**src/rtl/uart_tx_if.sv**
```systemverilog
// Byte handshake between a producing datapath and uart_tx.
// The producer holds d_in/d_in_valid until it sees d_in_ready at a rising edge.
interface uart_tx_if;
  logic [7:0] d_in;
  logic       d_in_valid;
  logic       d_in_ready;

  modport master (output d_in, output d_in_valid, input d_in_ready);
  modport slave  (input d_in, input d_in_valid, output d_in_ready);
endinterface

```
**src/rtl/uart_tx.sv**
```systemverilog
// UART transmitter: start, 8 data bits MSB-first, even parity, stop. Byte buffer is a
// single holding register by default, or a FIFO_DEPTH circular FIFO when TX_FIFO_EN is defined.
module uart_tx #(
  parameter int CLKS_PER_BIT = 16,
  parameter int FIFO_DEPTH   = 4
) (
  input  logic     clk,
  input  logic     rst,
  input  logic     enable,
  uart_tx_if.slave in_if,
  output logic     tx,
  output logic     busy,
  output logic     tx_done
);

  localparam int CNT_W = (CLKS_PER_BIT > 2) ? $clog2(CLKS_PER_BIT) : 1;
  localparam logic [CNT_W-1:0] CNT_ONE  = CNT_W'(1);
  localparam logic [CNT_W-1:0] CNT_LAST = CNT_W'(CLKS_PER_BIT - 1);
  localparam logic [CNT_W-1:0] CNT_PRE  = CNT_W'(CLKS_PER_BIT - 2);

  if (CLKS_PER_BIT < 2 || FIFO_DEPTH < 2 || (FIFO_DEPTH & (FIFO_DEPTH - 1)) != 0) begin : g_bad_param
    $error("uart_tx: CLKS_PER_BIT must be >= 2, FIFO_DEPTH a power of two >= 2");
  end

  typedef enum logic [2:0] {
    IDLE,
    START,
    DATA,
    PARITY,
    STOP
  } state_e;

  state_e           state_q;
  logic [CNT_W-1:0] cnt_q;
  logic [2:0]       bit_idx_q;
  logic [7:0]       shreg_q;
  logic             parity_q;
  logic             tx_q;
  logic             busy_q;
  logic             tx_done_q;

  logic             buf_empty;
  logic             buf_full;
  logic [7:0]       head;
  logic             push;
  logic             pop;
  logic             bit_end;

  assign in_if.d_in_ready = !buf_full;
  assign push             = in_if.d_in_valid && !buf_full;
  assign bit_end          = enable && (cnt_q == CNT_LAST);

  // A byte leaves the buffer either from IDLE or on the final stop edge for back-to-back frames.
  always_comb begin
    // NOTE: every always_comb output gets a default first so no latch is inferred.
    pop = 1'b0;
    if (!buf_empty && enable) begin
      if (state_q == IDLE) begin
        pop = 1'b1;
      end else if (state_q == STOP && cnt_q == CNT_LAST) begin
        pop = 1'b1;
      end
    end
  end

`ifdef TX_FIFO_EN
  localparam int PTR_W = $clog2(FIFO_DEPTH);
  localparam logic [PTR_W:0] PTR_ONE = (PTR_W + 1)'(1);

  logic [7:0]     mem_q [FIFO_DEPTH];
  logic [PTR_W:0] wr_ptr_q, wr_ptr_d;
  logic [PTR_W:0] rd_ptr_q, rd_ptr_d;

  // Pointers carry one extra wrap bit: equal means empty, only the wrap bit differing means full.
  assign buf_empty = (wr_ptr_q == rd_ptr_q);
  assign buf_full  = (wr_ptr_q[PTR_W] != rd_ptr_q[PTR_W]) &&
                     (wr_ptr_q[PTR_W-1:0] == rd_ptr_q[PTR_W-1:0]);
  assign head      = mem_q[rd_ptr_q[PTR_W-1:0]];
  assign wr_ptr_d  = push ? wr_ptr_q + PTR_ONE : wr_ptr_q;
  assign rd_ptr_d  = pop  ? rd_ptr_q + PTR_ONE : rd_ptr_q;

  // NOTE: the storage array is not reset; the pointers alone decide which entries are live.
  always_ff @(posedge clk) begin
    if (push) begin
      mem_q[wr_ptr_q[PTR_W-1:0]] <= in_if.d_in;
    end
  end

  always_ff @(posedge clk) begin
    if (rst) begin
      wr_ptr_q <= '0;
      rd_ptr_q <= '0;
    end else begin
      wr_ptr_q <= wr_ptr_d;
      rd_ptr_q <= rd_ptr_d;
    end
  end
`else
  logic [7:0] hold_q, hold_d;
  logic       hold_vld_q, hold_vld_d;

  assign buf_empty = !hold_vld_q;
  assign buf_full  = hold_vld_q;
  assign head      = hold_q;

  always_comb begin
    hold_d     = hold_q;
    hold_vld_d = hold_vld_q;
    if (pop) begin
      hold_vld_d = 1'b0;
    end
    if (push) begin
      hold_d     = in_if.d_in;
      hold_vld_d = 1'b1;
    end
  end

  always_ff @(posedge clk) begin
    if (rst) begin
      hold_q     <= '0;
      hold_vld_q <= 1'b0;
    end else begin
      hold_q     <= hold_d;
      hold_vld_q <= hold_vld_d;
    end
  end
`endif

  // Frame FSM. enable=0 freezes the bit-period counter and every registered output.
  always_ff @(posedge clk) begin
    // NOTE: sequential state uses non-blocking assignments only, so every read sees the pre-edge value.
    if (rst) begin
      state_q   <= IDLE;
      cnt_q     <= '0;
      bit_idx_q <= '0;
      shreg_q   <= '0;
      parity_q  <= 1'b0;
      tx_q      <= 1'b1;
      busy_q    <= 1'b0;
      tx_done_q <= 1'b0;
    end else begin
      tx_done_q <= 1'b0;
      if (enable && state_q != IDLE) begin
        cnt_q <= bit_end ? '0 : cnt_q + CNT_ONE;
      end

      case (state_q)
        IDLE: begin
          if (pop) begin
            state_q  <= START;
            shreg_q  <= head;
            parity_q <= ^head;
            tx_q     <= 1'b0;
            busy_q   <= 1'b1;
            cnt_q    <= '0;
          end
        end
        START: begin
          if (bit_end) begin
            state_q   <= DATA;
            tx_q      <= shreg_q[7];
            bit_idx_q <= 3'd7;
          end
        end
        DATA: begin
          if (bit_end) begin
            if (bit_idx_q == 3'd0) begin
              state_q <= PARITY;
              tx_q    <= parity_q;
            end else begin
              bit_idx_q <= bit_idx_q - 3'd1;
              shreg_q   <= {shreg_q[6:0], 1'b0};
              tx_q      <= shreg_q[6];
            end
          end
        end
        PARITY: begin
          if (bit_end) begin
            state_q <= STOP;
            tx_q    <= 1'b1;
          end
        end
        STOP: begin
          // Registered pulse lands on the last stop cycle.
          if (enable && cnt_q == CNT_PRE) begin
            tx_done_q <= 1'b1;
          end
          if (bit_end) begin
            if (pop) begin
              state_q  <= START;
              shreg_q  <= head;
              parity_q <= ^head;
              tx_q     <= 1'b0;
            end else begin
              state_q <= IDLE;
              busy_q  <= 1'b0;
            end
          end
        end
        default: begin
          state_q <= IDLE;
          tx_q    <= 1'b1;
          busy_q  <= 1'b0;
        end
      endcase
    end
  end

  assign tx      = tx_q;
  assign busy    = busy_q;
  assign tx_done = tx_done_q;

endmodule

```
**src/flat_wrapper.sv**
```systemverilog
// flat-port wrapper written by rule: the top's interface ports become plain ports
module uart_tx_flat 
#(
  parameter int CLKS_PER_BIT = 16,
  parameter int FIFO_DEPTH   = 4
)
  (clk, rst, enable, tx, busy, tx_done, in_if_d_in, in_if_d_in_valid, in_if_d_in_ready);
  uart_tx_if in_if_i ();
  input  logic clk;
  input  logic rst;
  input  logic enable;
  output logic tx;
  output logic busy;
  output logic tx_done;
  input wire logic [$bits(in_if_i.d_in)-1:0] in_if_d_in;
  input wire logic [$bits(in_if_i.d_in_valid)-1:0] in_if_d_in_valid;
  output wire logic [$bits(in_if_i.d_in_ready)-1:0] in_if_d_in_ready;
  assign in_if_i.d_in = in_if_d_in;
  assign in_if_i.d_in_valid = in_if_d_in_valid;
  assign in_if_d_in_ready = in_if_i.d_in_ready;
  uart_tx #(.CLKS_PER_BIT(CLKS_PER_BIT), .FIFO_DEPTH(FIFO_DEPTH)) u_core (.clk(clk), .rst(rst), .enable(enable), .in_if(in_if_i), .tx(tx), .busy(busy), .tx_done(tx_done));
endmodule
```
**config.mk**
```make
export PLATFORM = asap7
export DESIGN_NAME = uart_tx_flat
export DESIGN_NICKNAME = d
export VERILOG_FILES = /design/src/rtl/uart_tx_if.sv /design/src/rtl/uart_tx.sv /design/src/flat_wrapper.sv
export SDC_FILE = /design/constraint.sdc
export NUM_CORES = 1
export LEC_CHECK = 0
export ABC_AREA = 1
export CORE_AREA = 1 1 9.7 9.9
export CORNER = WC
export DETAILED_ROUTE_END_ITERATION = 10
export DIE_AREA = 0 0 10.7 10.9
export DONT_BUFFER_PORTS = 1
export REMOVE_ABC_BUFFERS = 1
export SLEW_MARGIN = 25
export SYNTH_ARGS = -nofsm -noshare
export SYNTH_HDL_FRONTEND = slang
export SYNTH_SLANG_ARGS = --single-unit
```
**constraint.sdc**
```tcl
# times in ps, capacitances in fF
create_clock -name clk -period 520 [get_ports clk]
set_input_delay 26 -clock clk [delete_from_list [all_inputs] [get_ports clk]]
set_output_delay 26 -clock clk [all_outputs]
set_load 2 [all_outputs]
```
After elaboration in Yosys (flattened, before gate mapping)
Index checks and enable logic that the tools add are counted.

word-level totals
  logic and storage cells = 92
  output and inout port bits = 4
  register bits = 31

cells by class
  add/subtract/negate cells = 2
  bitwise logic cells = 2
  eq/ne operators = 14
  reduce and logical (&&, ||, !) cells = 23
  muxes and demuxes = 41

operators with widths
  operator             number
  $mux 8               4
  $mux 3               9
  $pmux 8 s3           1
  $mux 1               18
  $mux 4               4
  $reduce_and 4->1     4
  $pmux 3 s5           1
  $ne 2x1->1 const B   6
  $eq 4x4->1 const B   2
  $reduce_xor 8->1     1
  $eq 3x2->1 const B   2
  $logic_and 1x1->1    6
  $logic_not 3->1      2
  $pmux 3 s2           1
  $reduce_and 6->1     1
  $reduce_bool 2->1    3
  $reduce_bool 3->1    2
  $pmux 1 s5           1
  $add 4x1->4 const B  1
  $ne 2x2->1 const B   2
  $eq 3x1->1 const B   1
  $eq 3x3->1 const B   1
  $pmux 1 s3           1
  $reduce_or 3->1      1
  other kinds (6)      7

Depth between registers and ports, before layout
  depth after elaboration = 8
  mapped depth = 8
  depth with buffers taken out = 8

Least setup slack after synthesis
OpenSTA, ideal clock, no wires.

  path type = reg-to-reg
  from = register u_core.state_q[0]
  to = register u_core.shreg_q[3]
  data arrival time = 357.6 ps
  path buffers = 0
  slack = 132.5 ps
  clock period less this slack = 387.5 ps
  library setup time = 29.9 ps
  stages on the path, launching flop included = 8
  path through = DFFHQNx1 -> NAND2x2 -> INVx3 -> NAND2x2 -> NOR2x1 -> NOR2x2 -> OAI21x1 -> AOI21x1

on the way
  cells in the longest elaborated chain, start to end = 8
  elaborated cells on any way between the ends = 15
  those cells by class = 5 x eq/ne; 6 x mux; 4 x reduce/logical

RTL lines
  element                   RTL line                       source
  start: declaration        uart_tx.sv:33                  state_e state_q;
  start signal: assignment  uart_tx.sv:133                 state_q <= IDLE;
  start signal: assignment  uart_tx.sv:150                 state_q <= START;
  start signal: assignment  uart_tx.sv:160                 state_q <= DATA;
  $eq 3x3->1                uart_tx.sv:60, uart_tx.sv:147
  $logic_and 1x1->1         uart_tx.sv:60                  end else if (state_q == STOP && cnt_q == CNT_LAST) begin
  $mux 1                    uart_tx.sv:60
  $mux 1                    uart_tx.sv:58                  if (state_q == IDLE) begin
  $mux 1                    uart_tx.sv:57                  if (!buf_empty && enable) begin
  $mux 8 (2 in series)      --
  $pmux 8 s3                uart_tx.sv:147                 case (state_q)
  end signal: assignment    uart_tx.sv:172                 shreg_q <= {shreg_q[6:0], 1'b0};
  end: declaration          uart_tx.sv:36                  logic [7:0] shreg_q;

Parallel ways exist; a longest one is shown, timed or not. The select of a mux whose other input is x is not followed.
A chain may end at the register's enable or synchronous reset.

Final worst setup path
  from = register u_core.state_q[2]
  to = register u_core.shreg_q[2]

Same word-level chain as after synthesis.

==> run summary <==
R2r startpoint = u_core.state_q[2]$_SDFFE_PP0P_
Core Region = 74.6 um2
Measured slew at the worst slew-check pin = 180 ps
Final GP Congestion = 0.556
Worst path bufs/invs = 1
Synth unique cells = 27
Hold_sp = in_if_d_in_valid
Setup crit end kind = register
Kind of critical path = register to register
Register area share after synthesis = 30.9%
Top-area cell type share of the netlist area = 30.9%
Place WS = 96.0 ps
TritonCTS clock tree = built
DR vias/cell = 5.79
DP Wirelength = 335 um
ANT cells = 0
M3 WL = 222 um
Smallest setup slack after layout = 85.5 ps
Post-DRT Antenna Nets = 0
WL M4 = 26 um
FF+latch count, synth = 31
Largest net degree at the start of global routing = 18
Clock tree buffer depth = 2
Port buffer count = 0
Slew margin rel. = 43.8%
Slowest CP cell = DFFHQNx1
Post-route M2 wirelength = 199 um
Total power = 0.234 mW
Sink Count = 31
Critical path fanouts, max = 16
Hold Crit Depth = 3
WL per Instance = 1.50 um
CP Data Required Time = 591 ps
Clock slew at reported path FFs = 47 ps
Fin Hold WS = 7.23 ps
Clock skew = 6.59 ps
CTS Root Cell = BUFx2
Worst-Skew Late Latency = 76 ps
Count leader, synth = DFFHQNx1
Run status = finished clean
Post-CTS setup buffers = 0
Hold Path End = u_core.buf_full$_SDFFE_PP0P_
Row cnt = 32
Reg2reg setup slack = 85 ps
Top delay family on crit path = simple AND/OR/NAND/NOR gates
RSZ-0062 raised after global routing = false
Number of global-route vias before repair = 1,746
CP max stage delay = 138 ps
R2R cell count = 7
Post-synth top cells = 31 x DFFHQNx1, 28 x NAND2x1, 27 x OAI21x1, 24 x INVx1, 23 x AOI21x1
CP startpoint kind = register
Gr ovfl total = 0
CP arrival = 505 ps
Hold Vio Cnt, Final = 0
Routed Wire Length = 457 um
Fraction of layout cells with a size suffix above 1 = 27.1%
Final #Nets = 252
Post-synthesis cell count = 227
Routed via count = 1,761
H-tree depth = 2
Peak VDD IR = 1570 uV
Placed Cells = 277
Ports = 16
Leak pwr = 346 nW
Initial Utilization = 39.2%
Fin crit period = 435 ps
Max-Cap Viols = 0
Fraction of registers with async set/reset = 0%
Slew Limit Fails = 0
TritonCTS buffer count = 5
Die area = 117 um2
Top_reg_cell synth = DFFHQNx1
Layout Cells excl Fill = 304
Final setup vio count = 0
Area delta synth->final = 9.68%
Die H = 10.9 um
Die Wd = 10.7 um
YS warnings = 1
Synth top area cells = DFFHQNx1 31%, OAI21x1 11%, AOI21x1 9.2%
Fillers = 379
# DRC = 0
Pre-antenna DRT Iters = 4
Crit path cell chain = NAND2x2 -> NOR2x2 -> BUFx2 -> NAND2x1 -> OAI21x1 -> NAND3x1 -> AOI21x1
Fmax = 2300 MHz
First-pass GRT wire length = 788 um
Worst hold path class = input port to register
Syn Area/Cell = 0.129 um2
Total negative slack = 0 ps
Final Cycle Share = 83.6%
Power Density = 7290 nW/um2
Total GRT Usage = 5.25%
Reg-to-reg endpoint = u_core.shreg_q[2]$_SDFFE_PP0P_
Cell area after synthesis = 29.2 um2
Drt initial violations = 25
Area leader, netlist = DFFHQNx1
==> worst register-to-register path, stage delays in order (launching register included) <==
cell      delay (ps)
DFFHQNx1         138
NAND2x2           58
NOR2x2            35
BUFx2             77
NAND2x1           46
OAI21x1           25
NAND3x1           30
AOI21x1           20
==> worst max-delay path by stage <==
stage,startpoint,to,slack [ps],cells past startpoint
finish,u_core.state_q[2]$_SDFFE_PP0P_,u_core.shreg_q[2]$_SDFFE_PP0P_,85,7
floorplan,u_core.state_q[2]$_SDFFE_PP0P_,u_core.shreg_q[1]$_SDFFE_PP0P_,91,6
detailed placement,u_core.state_q[2]$_SDFFE_PP0P_,u_core.shreg_q[5]$_SDFFE_PP0P_,96,7
global route,u_core.state_q[2]$_SDFFE_PP0P_,u_core.shreg_q[5]$_SDFFE_PP0P_,64,7
CTS,u_core.state_q[2]$_SDFFE_PP0P_,u_core.shreg_q[5]$_SDFFE_PP0P_,85,7
global placement,u_core.state_q[2]$_SDFFE_PP0P_,u_core.shreg_q[4]$_SDFFE_PP0P_,86,7
==> cell usage in the layout (no fill, tap or decap), types with 2 or more instances in the layout <==
cell type,count
NAND3x1,15
AO21x1,3
XOR2x2,8
INVx2,5
NAND2x2,6
AOI21x1,23
NOR2x1,18
OA21x2,2
OAI21x1,27
NAND2x1,28
OA211x2,8
DFFHQNx1,31
BUFx2,26
AND2x2,2
NOR2x2,3
INVx1,24
==> flip-flops by register name, indices dropped and copies added, names as in the netlist <==
register          count
u_core.parity_q       1
u_core.busy           1
u_core.tx             1
u_core.shreg_q        8
u_core.cnt_q          4
u_core.state_q        3
u_core.head           8
u_core.tx_done        1
u_core.bit_idx_q      3
u_core.buf_full       1
==> kinds of logic (layout without fill, tap and decap cells) <==
family / Yosys count / in the layout / share of synthesized area, %
AND/OR/NAND/NOR: 76 / 76 / 28.7
flip-flops: 31 / 31 / 30.9
buffers and inverters: 45 / 58 / 9.13
XOR/XNOR: 9 / 9 / 4.94
AO/OA/AOI/OAI: 66 / 66 / 26.3
==> per-stage QoR <==
step / util [%] / cell area (um2)
2_1_floorplan: - / 28.0
5_1_grt: 42.9 / 32.1
3_3_place_gp: 40.1 / 29.9
6_report: 42.9 / 32.1
3_5_place_dp: 40.1 / 29.9
4_1_cts: 42.9 / 32.0
==> report_power, final <==
group / switching [mW] / total [mW] / internal (mW)
clock: 0.0189 / 0.0356 / 0.0167
combinational: 0.0819 / 0.123 / 0.0407
sequential: 0.00834 / 0.0754 / 0.0669
total: 0.109 / 0.234 / 0.124
==> timing repair <==
item,in CTS,in global routing
hold buffers,19,1
endpoints found under the hold margin,26,1
resized for setup,0,0
endpoints found under the setup margin,0,0
==> area by class of cell <==
type	count	area, um2	area share (%)
Clock buffer	7	0.685	2.14
Inverter	30	1.41	4.41
Multi-Input combinational cell	151	17.5	54.7
Sequential cell	31	9.04	28.2
Tap cell	64	1.87	5.82
Timing Repair Buffer	21	1.53	4.77
==> layer usage <==
metal,vias up,track usage (%),part of all wire [%]
M3,43,10.1,49
M1,758,-,-
M4,10,1.95,5.7
M7,-,0,0
M5,0,1.31,2.0
M2,950,12.2,44
M6,0,0,0
(Power assumes the default switching activity.)
